File: src/rtl/ddr_cmd_responder.sv
// Device-side DDR4 command responder: decodes controller commands, tracks 16 banks,
// enforces tRRD/tRCD/tRP, generates CL/CWL data-enable windows and flags violations.
module ddr_cmd_responder #(
  parameter int unsigned tRRD = 4,
  parameter int unsigned tRCD = 16,
  parameter int unsigned tRP  = 16,
  parameter int unsigned CL   = 16,
  parameter int unsigned CWL  = 12,
  parameter int unsigned BL   = 8
) (
  input  logic        CK_t,
  input  logic        reset_n,
  input  logic        cs_n,
  input  logic        act_n,
  input  logic        ras_n,
  input  logic        cas_n,
  input  logic        we_n,
  input  logic [1:0]  bg,
  input  logic [1:0]  ba,
  input  logic [14:0] addr,
  input  logic [3:0]  mon_bank,
  output logic [14:0] mon_row,
  output logic [15:0] bank_open,
  output logic        rd_data_en,
  output logic        wr_data_en,
  output logic        err_valid,
  output logic [2:0]  err_code
);

  typedef enum logic [1:0] {
    ST_IDLE        = 2'd0,
    ST_ACTIVATING  = 2'd1,
    ST_ACTIVE      = 2'd2,
    ST_PRECHARGING = 2'd3
  } bank_state_e;

  localparam int unsigned HALF = BL / 2;
  localparam int unsigned RD_W = CL + HALF - 1;
  localparam int unsigned WR_W = CWL + HALF - 1;
  // Bit j of a window register drives the data enable j+1 cycles after the command.
  localparam logic [RD_W-1:0] RD_MASK = {{HALF{1'b1}}, {(CL-1){1'b0}}};
  localparam logic [WR_W-1:0] WR_MASK = {{HALF{1'b1}}, {(CWL-1){1'b0}}};
  localparam logic [4:0] RRD_MAX   = 5'(tRRD);
  localparam logic [4:0] RRD_LEGAL = 5'(tRRD - 1);
  localparam logic [4:0] RCD_DONE  = 5'(tRCD - 1);
  localparam logic [4:0] RP_DONE   = 5'(tRP - 1);

  function automatic logic [4:0] sat_inc(input logic [4:0] v);
    return (v == 5'd31) ? v : v + 5'd1;
  endfunction

  bank_state_e        r_state [16];
  logic [14:0]        r_row   [16];
  logic [4:0]         r_cnt   [16];
  logic [4:0]         r_rrd;
  logic [RD_W-1:0]    r_rd_sr;
  logic [WR_W-1:0]    r_wr_sr;
  logic               r_err_valid;
  logic [2:0]         r_err_code;

  logic [3:0]  w_bank;
  logic [2:0]  w_rcw;
  logic        w_is_act, w_is_pre, w_is_rd, w_is_wr, w_is_ref;
  logic [15:0] w_open, w_ready, w_idle, w_pre_hit;
  logic        w_err, w_act_ok, w_rd_ok, w_wr_ok;
  logic [2:0]  w_code;

  assign w_bank   = {bg, ba};
  assign w_rcw    = {ras_n, cas_n, we_n};
  assign w_is_act = !cs_n && !act_n;
  assign w_is_pre = !cs_n && act_n && (w_rcw == 3'b010);
  assign w_is_rd  = !cs_n && act_n && (w_rcw == 3'b101);
  assign w_is_wr  = !cs_n && act_n && (w_rcw == 3'b100);
  assign w_is_ref = !cs_n && act_n && (w_rcw == 3'b001);

  // Per-bank status; a bank finishing its tRCD/tRP count this edge counts as already there.
  always_comb begin
    w_open    = '0;
    w_ready   = '0;
    w_idle    = '0;
    w_pre_hit = '0;
    for (int i = 0; i < 16; i++) begin
      w_open[i]    = (r_state[i] == ST_ACTIVATING) || (r_state[i] == ST_ACTIVE);
      w_ready[i]   = (r_state[i] == ST_ACTIVE) ||
                     ((r_state[i] == ST_ACTIVATING) && (r_cnt[i] == RCD_DONE));
      w_idle[i]    = (r_state[i] == ST_IDLE) ||
                     ((r_state[i] == ST_PRECHARGING) && (r_cnt[i] == RP_DONE));
      w_pre_hit[i] = w_is_pre && (addr[10] || (w_bank == 4'(i)));
    end
  end

  // Command legality check and violation code selection.
  always_comb begin
    w_err    = 1'b0;
    w_code   = 3'd0;
    w_act_ok = 1'b0;
    w_rd_ok  = 1'b0;
    w_wr_ok  = 1'b0;
    if (w_is_act) begin
      if (!w_idle[w_bank]) begin
        w_err  = 1'b1;
        w_code = 3'd1;
      end else if (r_rrd < RRD_LEGAL) begin
        w_err  = 1'b1;
        w_code = 3'd2;
      end else begin
        w_act_ok = 1'b1;
      end
    end else if (w_is_rd || w_is_wr) begin
      if (!w_open[w_bank]) begin
        w_err  = 1'b1;
        w_code = 3'd3;
      end else if (!w_ready[w_bank]) begin
        w_err  = 1'b1;
        w_code = 3'd4;
      end else begin
        w_rd_ok = w_is_rd;
        w_wr_ok = w_is_wr;
      end
    end else if (w_is_ref) begin
      if (w_idle != 16'hFFFF) begin
        w_err  = 1'b1;
        w_code = 3'd5;
      end else begin
        w_err = 1'b0;
      end
    end else begin
      w_err = 1'b0;
    end
  end

  // Per-bank state machines, open rows and timing counters.
  always_ff @(posedge CK_t or negedge reset_n) begin
    if (!reset_n) begin
      for (int i = 0; i < 16; i++) begin
        r_state[i] <= ST_IDLE;
        r_row[i]   <= 15'd0;
        r_cnt[i]   <= 5'd0;
      end
    end else begin
      for (int i = 0; i < 16; i++) begin
        r_cnt[i] <= sat_inc(r_cnt[i]);
        case (r_state[i])
          ST_IDLE: begin
            if (w_act_ok && (w_bank == 4'(i))) begin
              r_state[i] <= ST_ACTIVATING;
              r_row[i]   <= addr;
              r_cnt[i]   <= 5'd0;
            end
          end
          ST_ACTIVATING: begin
            if (w_pre_hit[i]) begin
              r_state[i] <= ST_PRECHARGING;
              r_cnt[i]   <= 5'd0;
            end else if (r_cnt[i] == RCD_DONE) begin
              r_state[i] <= ST_ACTIVE;
            end
          end
          ST_ACTIVE: begin
            if (w_pre_hit[i]) begin
              r_state[i] <= ST_PRECHARGING;
              r_cnt[i]   <= 5'd0;
            end
          end
          ST_PRECHARGING: begin
            if (w_act_ok && (w_bank == 4'(i))) begin
              r_state[i] <= ST_ACTIVATING;
              r_row[i]   <= addr;
              r_cnt[i]   <= 5'd0;
            end else if (r_cnt[i] == RP_DONE) begin
              r_state[i] <= ST_IDLE;
            end
          end
          default: r_state[i] <= ST_IDLE;
        endcase
      end
    end
  end

  // tRRD counter, data-enable shift registers and the error report.
  always_ff @(posedge CK_t or negedge reset_n) begin
    if (!reset_n) begin
      r_rrd       <= RRD_MAX;
      r_rd_sr     <= '0;
      r_wr_sr     <= '0;
      r_err_valid <= 1'b0;
      r_err_code  <= 3'd0;
    end else begin
      if (w_act_ok) begin
        r_rrd <= 5'd0;
      end else if (r_rrd != RRD_MAX) begin
        r_rrd <= r_rrd + 5'd1;
      end else begin
        r_rrd <= r_rrd;
      end
      r_rd_sr     <= (r_rd_sr >> 1) | (w_rd_ok ? RD_MASK : '0);
      r_wr_sr     <= (r_wr_sr >> 1) | (w_wr_ok ? WR_MASK : '0);
      r_err_valid <= w_err;
      if (w_err) begin
        r_err_code <= w_code;
      end else begin
        r_err_code <= r_err_code;
      end
    end
  end

  assign bank_open  = w_open;
  assign mon_row    = w_open[mon_bank] ? r_row[mon_bank] : 15'd0;
  assign rd_data_en = r_rd_sr[0];
  assign wr_data_en = r_wr_sr[0];
  assign err_valid  = r_err_valid;
  assign err_code   = r_err_code;

endmodule
File: config.mk
export PLATFORM = asap7
export DESIGN_NAME = ddr_cmd_responder
export DESIGN_NICKNAME = d
export VERILOG_FILES = /design/src/rtl/ddr_cmd_responder.sv
export SDC_FILE = /design/constraint.sdc
export NUM_CORES = 1
export LEC_CHECK = 0
export BUFFER_PORTS_ARGS = -buffer_cell BUFx2_ASAP7_75t_R
export CORE_AREA = 2.5 2.5 25.6 25.8
export CORNER = BC
export CTS_BUF_LIST = BUFx8_ASAP7_75t_R
export DETAILED_ROUTE_END_ITERATION = 8
export DIE_AREA = 0 0 28.1 28.3
export PLACE_DENSITY = 0.81
export SYNTH_ARGS = -nofsm -noshare
export SYNTH_HDL_FRONTEND = slang
export SYNTH_SLANG_ARGS = --single-unit
File: constraint.sdc
# times in ps, capacitances in fF
create_clock -name CK_t -period 530 [get_ports CK_t]
set_input_delay 106 -clock CK_t [delete_from_list [all_inputs] [get_ports CK_t]]
set_output_delay 106 -clock CK_t [all_outputs]
set_load 2 [all_outputs]
After elaboration in Yosys (flattened, before gate mapping):

Cells that the tools add are included.

* memories: 0
* memory bits (writable): 0
* latch bits: 0
* word-level logic and storage cells: 680
* input port bits: 30
* register bits: 395
* ROM bits: 0

* reduce and logical (&&, ||, !) cells: 219
* add/subtract/negate cells: 17
* multiply operators: 0
* bitwise gates (word level): 3
* equality and inequality tests: 165
* shifts and indexed selects: 0
* mux-type cells: 219
* div/mod/pow operators: 0
* $lt $le $gt $ge: 4

Operators with widths (number)
* $mux 5: 50
* $mux 2: 98
* $pmux 5 s2: 16
* $pmux 2 s4: 16
* $add 5x1->5 const B: 17
* $ne 3x2->1 const B: 28
* $eq 5x4->1 const B: 16
* $eq 5x5->1 const B: 16
* $logic_and 1x1->1: 70
* $logic_or 1x1->1: 65
* $eq 2x2->1 const B: 32
* $reduce_and 4->1: 16
* $reduce_or 2->1: 32
* $bmux 15 s4: 1
* $mux 15: 4
* $eq 2x1->1 const B: 16
* $eq 4x4->1 const B: 8
* $logic_not 2->1: 16
* $ne 2x1->1 const B: 16
* $ne 2x2->1 const B: 16
* $reduce_and 2->1: 16
* $mux 1: 23
* $mux 19: 1
* $or 18x19->19: 1
* 19 further kinds: 37

Depth between registers and ports, before layout:

Gate-level depths: netlist of run 1.

* depth after elaboration: 11
* gate-level depth with buffers: 12

Worst setup path before layout of run 1:

Ideal clock, no wire load.

* kind: input -> output
* start point: input mon_bank[0]
* end point: output mon_row[5]
* buffers on the path: 3
* stages: 8
* arrival: 262.7 ps
* setup slack: 161.3 ps
* cell sequence: BUFx2 > BUFx2 > BUFx2 > NAND2x1 > OA211x2 > OR3x1 > AND3x1 > OA21x2

* longest elaborated chain between the ends: 5

RTL lines
* start, declared: line 21 `input logic [3:0] mon_bank,`
* $not 4->5 (implied by the code): line 208 `assign mon_row = w_open[mon_bank] ? r_row[mon_bank] : 15'd0;`
* $bmux 15 s4: line 208
* $mux 15 (implied by the code) (2 in a row): line 208
* $mux 15 *: line 208
* end, declared: line 22 `output logic [14:0] mon_row,`

Every way passes the cells marked *; elsewhere a longest branch is shown, timed or not. The select of a mux whose other input is x is not followed.

Final worst setup path of run 1:

* start point: input mon_bank[0]
* end point: output mon_row[10]

Same word-level chain as after synthesis.

==> impl_metrics.toml, run 1 <==
[run_status]
status = "complete, no violations"

[routing]
vias = 22010
drtPass1Iterations = 4
wl_per_cell_um = 2.39
routed_wl_mm = 6.71
wirelength_m2_mm = 2.07
wl_m3_mm = 3.54
dr_wl_m4_um = 874
drcViolationCount = 0
drt_iter0_drc = 659
via_per_inst = 7.86
ant_nets = 0

[global_route]
grt_max_degree = 110
gr-total-overflow = 0
grt_usage_pct = 9.97
grt_pass1_wl_mm = 10.5
grt_pass1_vias = 19827

[floorplanning]
die_w_um = 28.1
pin_count = 67
rows = 85
start_util_pct = 59.9
coreArea_um2 = 529
dieArea_um2 = 795
die-height_um = 28.3

[worst_setup_path]
worstSetupStartpointType = "primary input"
cp.required_ps = 424
critical_path.max_fanout = 24
path_cells = "BUFx4 > INVx1 > OR2x2 > OA21x2 > AO21x1 > AO21x1 > AO21x1 > OA21x2 > BUFx2"
path_class = "primary input to output port"
worst_path_max_delay_cell = "INVx1"
cpPeakStageDelay_ps = 59
cp-end-kind = "output port"
cpMostUsedCell = "AO21x1"
cp.arrival_ps = 368

[pwr]
peakVddDrop_mv = 3.44
comb_power_share_pct = 37.4
power_frac_seq_pct = 44.1
pwr-share-clk_pct = 18.5
p_per_area_nw_per_um2 = 13700
intPower_mw = 3.10
p_switching_mw = 1.63
leakagePower_nw = 178
p_total_mw = 4.73
swShare_pct = 34.5

[timing]
worst_slew_pin_slew_ps = 264
timing.final.crit_share_pct = 89.5
rsz0062_at_grt = "false"
hold_slack_ps = 28.0
fin_ws_ps = 55.6
relSlewSlack_pct = 17.4
post-route-min-period_ps = 474
slew_violations = 0
timing.fmax_mhz = 2110
fin_skew_ps = 5.01
setup-tns-final_ps = 0
setup_viol = 0
hold_viol_final = 0

[place]
placed_area_um2 = 333
port_buffers = 66
hpwl_mm = 4.54
place_ws_ps = 67.0
gp_congestion = 0.603
place_inst = 2718

[clock_network]
cts.clk_slew.worst_paths_ps = 12
cts_sinks = 395
cts-root-buf = "BUFx8"
cts_tree = "built"
clk_path_buf_depth = 3
clkLatencyLatePin_ps = 66
hold_buffers = 0
postCtsResizedCells = 0
htreeDepth = 2
numCtsBuffers = 47
postCtsSetupRepairBufs = 0

[synth]
synthCells = 2223
synth-seq-cells = 395
yosysWarnings = 1
synth_cell_types = 41
ys_seq_area_share_pct = 47.3
synth_area_per_cell_um2 = 0.142
netlist_area_um2 = 317

[worst_hold_path]
worstHoldPathType = "flop to flop"

[layout]
antenna_cells = 0
drive_gt1_share_pct = 22.6
register_area_um2 = 150
fin_util_pct = 65.1
multi_input_area_um2 = 143
area_growth_pct = 8.70
fin_nets = 2627
fillCellCount = 2662
stdcell_count = 2801
fin_area_um2 = 344
layout_common_cells = "395 x DFFASRHQNx1, 395 x TIEHIx1, 269 x INVx1"

[flow_run]
maxCapViolations = 0
cell usage after synthesis:
cell / number / area (um^2)
DFFASRHQNx1: 395 / 150
INVx1: 247 / 10.8
NAND2x1: 247 / 21.6
AO21x1: 195 / 17.1
OA211x2: 142 / 16.6
NOR2x1: 138 / 12.1
BUFx2: 123 / 8.97
OAI21x1: 114 / 13.3
AND3x1: 102 / 8.92
OA21x2: 99 / 10.1
OR3x1: 73 / 6.39
AND2x2: 53 / 4.64
OR2x2: 44 / 3.85
XOR2x2: 32 / 5.13
AO21x2: 31 / 3.16
OR4x1: 31 / 3.16
AOI21x1: 30 / 3.50
AO221x1: 18 / 2.62
OA31x2: 16 / 3.50
BUFx3: 13 / 1.14
BUFx4f: 12 / 1.40
AND4x1: 11 / 1.12
BUFx6f: 10 / 1.46
OA22x2: 8 / 1.17
OAI22x1: 7 / 1.02
AND4x2: 5 / 0.583
XNOR2x2: 5 / 0.802
AOI22x1: 4 / 0.583
AO32x1: 3 / 0.350
AO222x2: 2 / 0.350
INVx2: 2 / 0.117
OR5x1: 2 / 0.233
AND2x4: 1 / 0.146
AND3x2: 1 / 0.102
AO31x2: 1 / 0.233
AOI221x1: 1 / 0.204
NAND2x2: 1 / 0.146
NOR3x1: 1 / 0.160
OA222x2: 1 / 0.175
OR4x2: 1 / 0.117
TIEHIx1: 1 / 0.0437
routing by layer:
layer / vias up / global-route usage (%)
M7: - / 0
M6: 0 / 0
M5: 2 / 2.31
M4: 169 / 2.44
M3: 1636 / 21.9
M2: 12375 / 21.7
M1: 7828 / -
worst paths after layout:
path | start | end | slack (ps) | depth (start not counted)
max in group asynchronous | reset_n | r_rrd[2]$_DFFE_PN1P_ | 319 | 2
setup reg to reg | r_cnt[45]$_DFF_PN0_ | r_row[88]$_DFFE_PN0P_ | 163 | 8
setup / recovery | mon_bank[0] | mon_row[10] | 56 | 9
hold reg to reg | r_wr_sr[10]$_DFF_PN0_ | r_wr_sr[9]$_DFF_PN0_ | 28 | 1
hold / removal | r_wr_sr[10]$_DFF_PN0_ | r_wr_sr[9]$_DFF_PN0_ | 28 | 1
min in group asynchronous | reset_n | r_rd_sr[1]$_DFF_PN0_ | 43 | 1
critical path, delay by kind of cell:
kind | cells | cell delay, ps
buffers and inverters | 3 | 98
AOI/OAI and AO/OA | 5 | 121
and+or+nand+nor | 1 | 31
state kept, by name, indices dropped and copies added, names as in the netlist:
signal and count:
r_row 240, r_cnt 80, r_state 32, r_rd_sr 19
r_wr_sr 15, r_rrd 5, err_code 3, err_valid 1
power groups by stage:
stage,Sequential [mW],Clock (mW),Combinational (mW)
3_3_place_gp,2.09,0,1.73
3_5_place_dp,2.11,0,1.76
6_report,2.09,0.875,1.77
4_1_cts,2.08,0.881,1.77
2_1_floorplan,2.03,0,1.57
5_1_grt,2.11,0.915,1.85
cells by family after synthesis:
group | count (synthesis) | share of synthesized area (%)
simple gates | 711 | 20.0
flops | 395 | 47.3
xor+xnor | 37 | 1.87
compound gates | 672 | 23.3
other cells | 1 | 0.0138
buf+inv | 407 | 7.54
final cells by class:
| type | count | share of cell area [%] |
|---|---|---|
| Timing Repair Buffer | 89 | 2.17 |
| Tap cell | 170 | 1.44 |
| Tie cell | 395 | 5.02 |
| Inverter | 249 | 3.17 |
| Clock buffer | 54 | 2.74 |
| Sequential cell | 395 | 43.5 |
| Clock inverter | 29 | 0.411 |
| Multi-Input combinational cell | 1420 | 41.6 |
No activity file was read; power rests on OpenSTA's default activity.
==> inputs of run 2 (changes only) <==
clock period = 608 ps   (was 530 ps; I/O delays follow)
==> run 2 against run 1 <==
Compared with the run above:
- sequential cell count did not move
- core utilization rose by 0.083 points
- first-iteration DRC count fell by 2.7%
- worst setup slack improved by 17 ps
- largest power group unchanged
- largest cell class unchanged
- non-clock buffer count fell by 2
- die area did not move
- clock power fell by 7.7%
- sequential share of layout area fell by 0.055 points
- routed wire length fell by 0.84%
- global-route usage fell by 0.11 points
==> impl_metrics.toml, run 2 (synthesized netlist as in run 1, its figures left out) <==
[worst_setup_path]
startpoint = "mon_bank[0]"
path_cells = "BUFx4 > INVx1 > OR2x2 > OA21x2 > AO21x1 > AO21x1 > AO21x1 > OA21x2 > BUFx2"
cp.required_ps = 486
cpMostUsedCell = "AO21x1"
cpPeakStageDelay_ps = 77
critical_path.max_fanout = 43
timing.rr.start = "r_cnt[50]$_DFF_PN0_"
path_class = "primary input to output port"
cp.arrival_ps = 413
worst_path_max_delay_cell = "INVx1"
worstSetupStartpointType = "primary input"
cp-end-kind = "output port"

[timing]
rsz0062_at_grt = "false"
timing.final.crit_share_pct = 88.0
post-route-min-period_ps = 535
hold_viol_final = 0
relSlewSlack_pct = 15.7
setup_viol = 0
setup-tns-final_ps = 0
worst_slew_pin_slew_ps = 270
timing.fmax_mhz = 1870
slew_violations = 0
fin_skew_ps = 6.19

[global_route]
grt_max_degree = 127
gr-total-overflow = 0
grt_pass1_vias = 19680
grt_pass1_wl_mm = 10.4
grt_usage_pct = 9.86

[routing]
vias = 21897
routed_wl_mm = 6.65
drtPass1Iterations = 4
drcViolationCount = 0
via_per_inst = 7.83
wl_per_cell_um = 2.38
drt_iter0_drc = 641
ant_nets = 0

[layout]
area_growth_pct = 8.84
largestRegisters = "r_row x240, r_cnt x80, r_state x32"
fin_nets = 2624
fin_util_pct = 65.1
largest-register = "r_row"
multi_input_area_um2 = 143
largest_register_ffs = 240
drive_gt1_share_pct = 22.8
antenna_cells = 0
fillCellCount = 2690
layout_common_cells = "395 x DFFASRHQNx1, 395 x TIEHIx1, 260 x INVx1"
register_area_um2 = 150

[worst_hold_path]
hp-start = "r_rd_sr[12]$_DFF_PN0_"
worstHoldPathType = "flop to flop"

[clock_network]
clkLatencyLatePin_ps = 67
postCtsResizedCells = 0
cts_sinks = 395
numCtsBuffers = 46
cts.clk_slew.worst_paths_ps = 13
hold_buffers = 0
htreeDepth = 2
cts-root-buf = "BUFx8"
cts_tree = "built"
clk_path_buf_depth = 3
postCtsSetupRepairBufs = 0

[place]
port_buffers = 66
hpwl_mm = 4.51
gp_congestion = 0.612

[floorplanning]
die-height_um = 28.3
pin_count = 67
coreArea_um2 = 529
die_w_um = 28.1
dieArea_um2 = 795
rows = 85
start_util_pct = 59.9

[pwr]
p_per_area_nw_per_um2 = 12100
leakagePower_nw = 179
peakVddDrop_mv = 3.24
p_total_mw = 4.17

[flow_run]
maxCapViolations = 0

[run_status]
status = "complete, no violations"
run 2: changes by cell type in the layout (fill, tap and decap cells not counted), sizes merged:
| cell | previous run | this run |
|---|---|---|
| BUF | 143 | 148 |
| INV | 278 | 267 |
run 2: path summary, 6_finish.rpt:
check                      slack, ps                endpoint  cells past startpoint
min in group asynchronous         55    r_rd_sr[0]$_DFF_PN0_                      1
min reg2reg                       28   r_rd_sr[11]$_DFF_PN0_                      1
max in group asynchronous        359  r_row[235]$_DFFE_PN0P_                      2
min                               28   r_rd_sr[11]$_DFF_PN0_                      1
max reg2reg                      219   r_row[97]$_DFFE_PN0P_                      9
max                               73              mon_row[7]                      9
run 2: worst max-delay path, delay by kind of cell:
| kind | cells | cell delay [ps] |
|---|---|---|
| AO/OA/AOI/OAI | 5 | 118 |
| buffers and inverters | 3 | 120 |
| AND/OR/NAND/NOR | 1 | 31 |
run 2: layer usage:
metal / wire length, um / vias to the layer above / track usage (%)
M4: 872 / 179 / 2.34
M6: 0 / 2 / 0
M7: 0 / - / 0
M3: 3440 / 1633 / 21.1
M5: 238 / 2 / 2.43
M2: 2100 / 12262 / 22.0
M1: - / 7819 / -
run 2: metrics by stage:
stage                     cells  setup slack, ps  area, um^2  hold WS [ps]
after floorplan            2617              208         334          30.8
after global placement     2716             89.5         333          30.9
after detailed placement   2716             83.6         333          31.1
after CTS                  2795             83.5         345          28.8
after global routing       2795             68.4         345          29.9
final                      2795             73.0         345          27.8
run 2: area by class of cell:
cell class	instances	share of cell area (%)
flip-flops and latches	395	43.4
multi-input cells	1420	41.5
tie cells	395	5.01
inverters	249	3.17
clock buffers	61	3.10
repair buffers	87	2.09
well taps	170	1.44
clock inverters	18	0.266
run 2: power breakdown:
part | switching (mW) | internal, mW
Sequential | 0.365 | 1.45
Clock | 0.350 | 0.458
Combinational | 0.708 | 0.836
Total | 1.42 | 2.75
==> inputs of run 3 (changes only) <==
CORE_AREA = 2.5 2.5 24.1 24.3   (was 2.5 2.5 25.6 25.8)
DIE_AREA = 0 0 26.6 26.8   (was 0 0 28.1 28.3)
PLACE_DENSITY = 0.9   (was 0.81)
==> run 3 against run 2 <==
Compared with the run above:
- worst hold slack improved by 1.4 ps
- clock-buffer cell count decreased by 1
- largest power group unchanged
- via count increased by 0.41%
- fmax decreased by 5.8%
==> impl_metrics.toml, run 3 (synthesized netlist as in run 1, its figures left out) <==
[global_route]
grt_pass1_vias = 19800
grt_pass1_wl_mm = 10.3
gr-total-overflow = 0
m4_usage_pct = 2.67
grt_usage_pct = 10.8
grt_use_m3_pct = 23.4
grt_max_degree = 113
grt_busiest_layer = "M2"
grtUsagem2_pct = 23.7

[clock_network]
cts-root-buf = "BUFx8"
clk_path_buf_depth = 3
clkLatencyLatePin_ps = 66
cts_sinks = 395
hold_buffers = 0
postCtsSetupRepairBufs = 0
numCtsBuffers = 46
cts_tree = "built"
htreeDepth = 2
cts.clk_slew.worst_paths_ps = 12
postCtsResizedCells = 0

[layout]
fillCellCount = 2133
antenna_cells = 0
drive_gt1_share_pct = 22.8
layout_common_cells = "395 x DFFASRHQNx1, 395 x TIEHIx1, 266 x INVx1"
fin_area_um2 = 345
largest-register = "r_row"
area_growth_pct = 8.85
largest_register_ffs = 240
largestRegisters = "r_row x240, r_cnt x80, r_state x32"
fin_nets = 2625

[floorplanning]
die_w_um = 26.6
coreArea_um2 = 465
pin_count = 67
die-height_um = 26.8
rows = 80
dieArea_um2 = 713
start_util_pct = 68.1

[worst_setup_path]
crit_family = "buffers and inverters"
cp.required_ps = 486
cp-end-kind = "output port"
cp.arrival_ps = 446
worstSetupStartpointType = "primary input"
path_cells = "BUFx4 > INVx1 > OR2x2 > OA21x2 > AO21x1 > AO21x1 > AO21x1 > OA21x2 > BUFx2"
critical_path.max_fanout = 60
critPathBufInv = 3
cpMostUsedCell = "AO21x1"
path_class = "primary input to output port"
worst_path_max_delay_cell = "INVx1"
cpPeakStageDelay_ps = 84

[pwr]
p_total_mw = 4.18
comb_power_share_pct = 37.1
peakVddDrop_mv = 5.97
power_frac_seq_pct = 43.6
leakagePower_nw = 179
pwr-share-clk_pct = 19.3
intPower_mw = 2.74
p_per_area_nw_per_um2 = 12100
p_switching_mw = 1.44
swShare_pct = 34.4

[routing]
ant_nets = 0
drt_iter0_drc = 832
dr_wl_m4_um = 955
drcViolationCount = 0
drtPass1Iterations = 6
routed_wl_mm = 6.62
via_per_inst = 7.87
vias = 21986
wirelength_m2_mm = 1.89
wl_per_cell_um = 2.37
wl_m3_mm = 3.49

[place]
port_buffers = 66
hpwl_mm = 4.55
gp_congestion = 0.650
placed_area_um2 = 333

[worst_hold_path]
worstHoldPathType = "flop to flop"

[timing]
setup-tns-final_ps = 0
timing.final.crit_share_pct = 93.4
slew_violations = 0
post-route-min-period_ps = 568
worst_slew_pin_slew_ps = 284
timing.fmax_mhz = 1760
rsz0062_at_grt = "false"
relSlewSlack_pct = 11.3
hold_viol_final = 0
setup_viol = 0
fin_skew_ps = 3.96

[flow_run]
maxCapViolations = 0

[run_status]
status = "complete, no violations"
==> run 3: cell types whose count changed in the layout (fill, tap and decap cells not counted), sizes merged <==
cell	delta
INV	+7
==> run 3: path summary, 6_finish.rpt <==
path / start / to / slack [ps] / cells after the start
min in group asynchronous: reset_n / r_row[42]$_DFFE_PN0P_ / 52 / 1
max in group asynchronous: reset_n / r_row[181]$_DFFE_PN0P_ / 401 / 3
hold reg to reg: r_wr_sr[4]$_DFF_PN0_ / r_wr_sr[3]$_DFF_PN0_ / 29 / 1
setup / recovery: mon_bank[0] / mon_row[6] / 40 / 9
hold / removal: r_wr_sr[4]$_DFF_PN0_ / r_wr_sr[3]$_DFF_PN0_ / 29 / 1
setup reg to reg: r_cnt[50]$_DFF_PN0_ / r_row[4]$_DFFE_PN0P_ / 218 / 9
==> run 3: power groups by stage <==
stage | Combinational [mW] | Sequential (mW) | Clock [mW]
2_1_floorplan | 1.37 | 1.77 | 0
3_3_place_gp | 1.50 | 1.82 | 0
3_5_place_dp | 1.53 | 1.84 | 0
4_1_cts | 1.54 | 1.82 | 0.808
5_1_grt | 1.61 | 1.84 | 0.842
6_report | 1.55 | 1.82 | 0.807
==> run 3: per-layer routing <==
layer	share of wire (%)	vias to the layer above
M1	-	7827
M7	0.015	-
M4	14	214
M3	53	1915
M5	4.1	10
M2	29	12018
M6	0.060	2
==> run 3: area by class of cell <==
cell class / instances / area [um^2] / share of cell area (%)
Clock buffer: 60 / 10.5 / 3.04
Clock inverter: 25 / 1.25 / 0.364
Inverter: 249 / 10.9 / 3.17
Multi-Input combinational cell: 1420 / 143 / 41.5
Sequential cell: 395 / 150 / 43.4
Tap cell: 160 / 4.67 / 1.35
Tie cell: 395 / 17.3 / 5.01
Timing Repair Buffer: 88 / 7.33 / 2.13
==> run 3: through the flow <==
stage | util, % | hold WS (ps) | setup WS (ps) | cells
2_1_floorplan | - | 30.8 | 208 | 2617
3_3_place_gp | 71.5 | 30.9 | 72.7 | 2706
3_5_place_dp | 71.5 | 31.1 | 67.0 | 2706
4_1_cts | 74.0 | 28.3 | 66.9 | 2791
5_1_grt | 74.1 | 30.1 | 36.1 | 2792
6_report | 74.1 | 29.2 | 40.2 | 2792
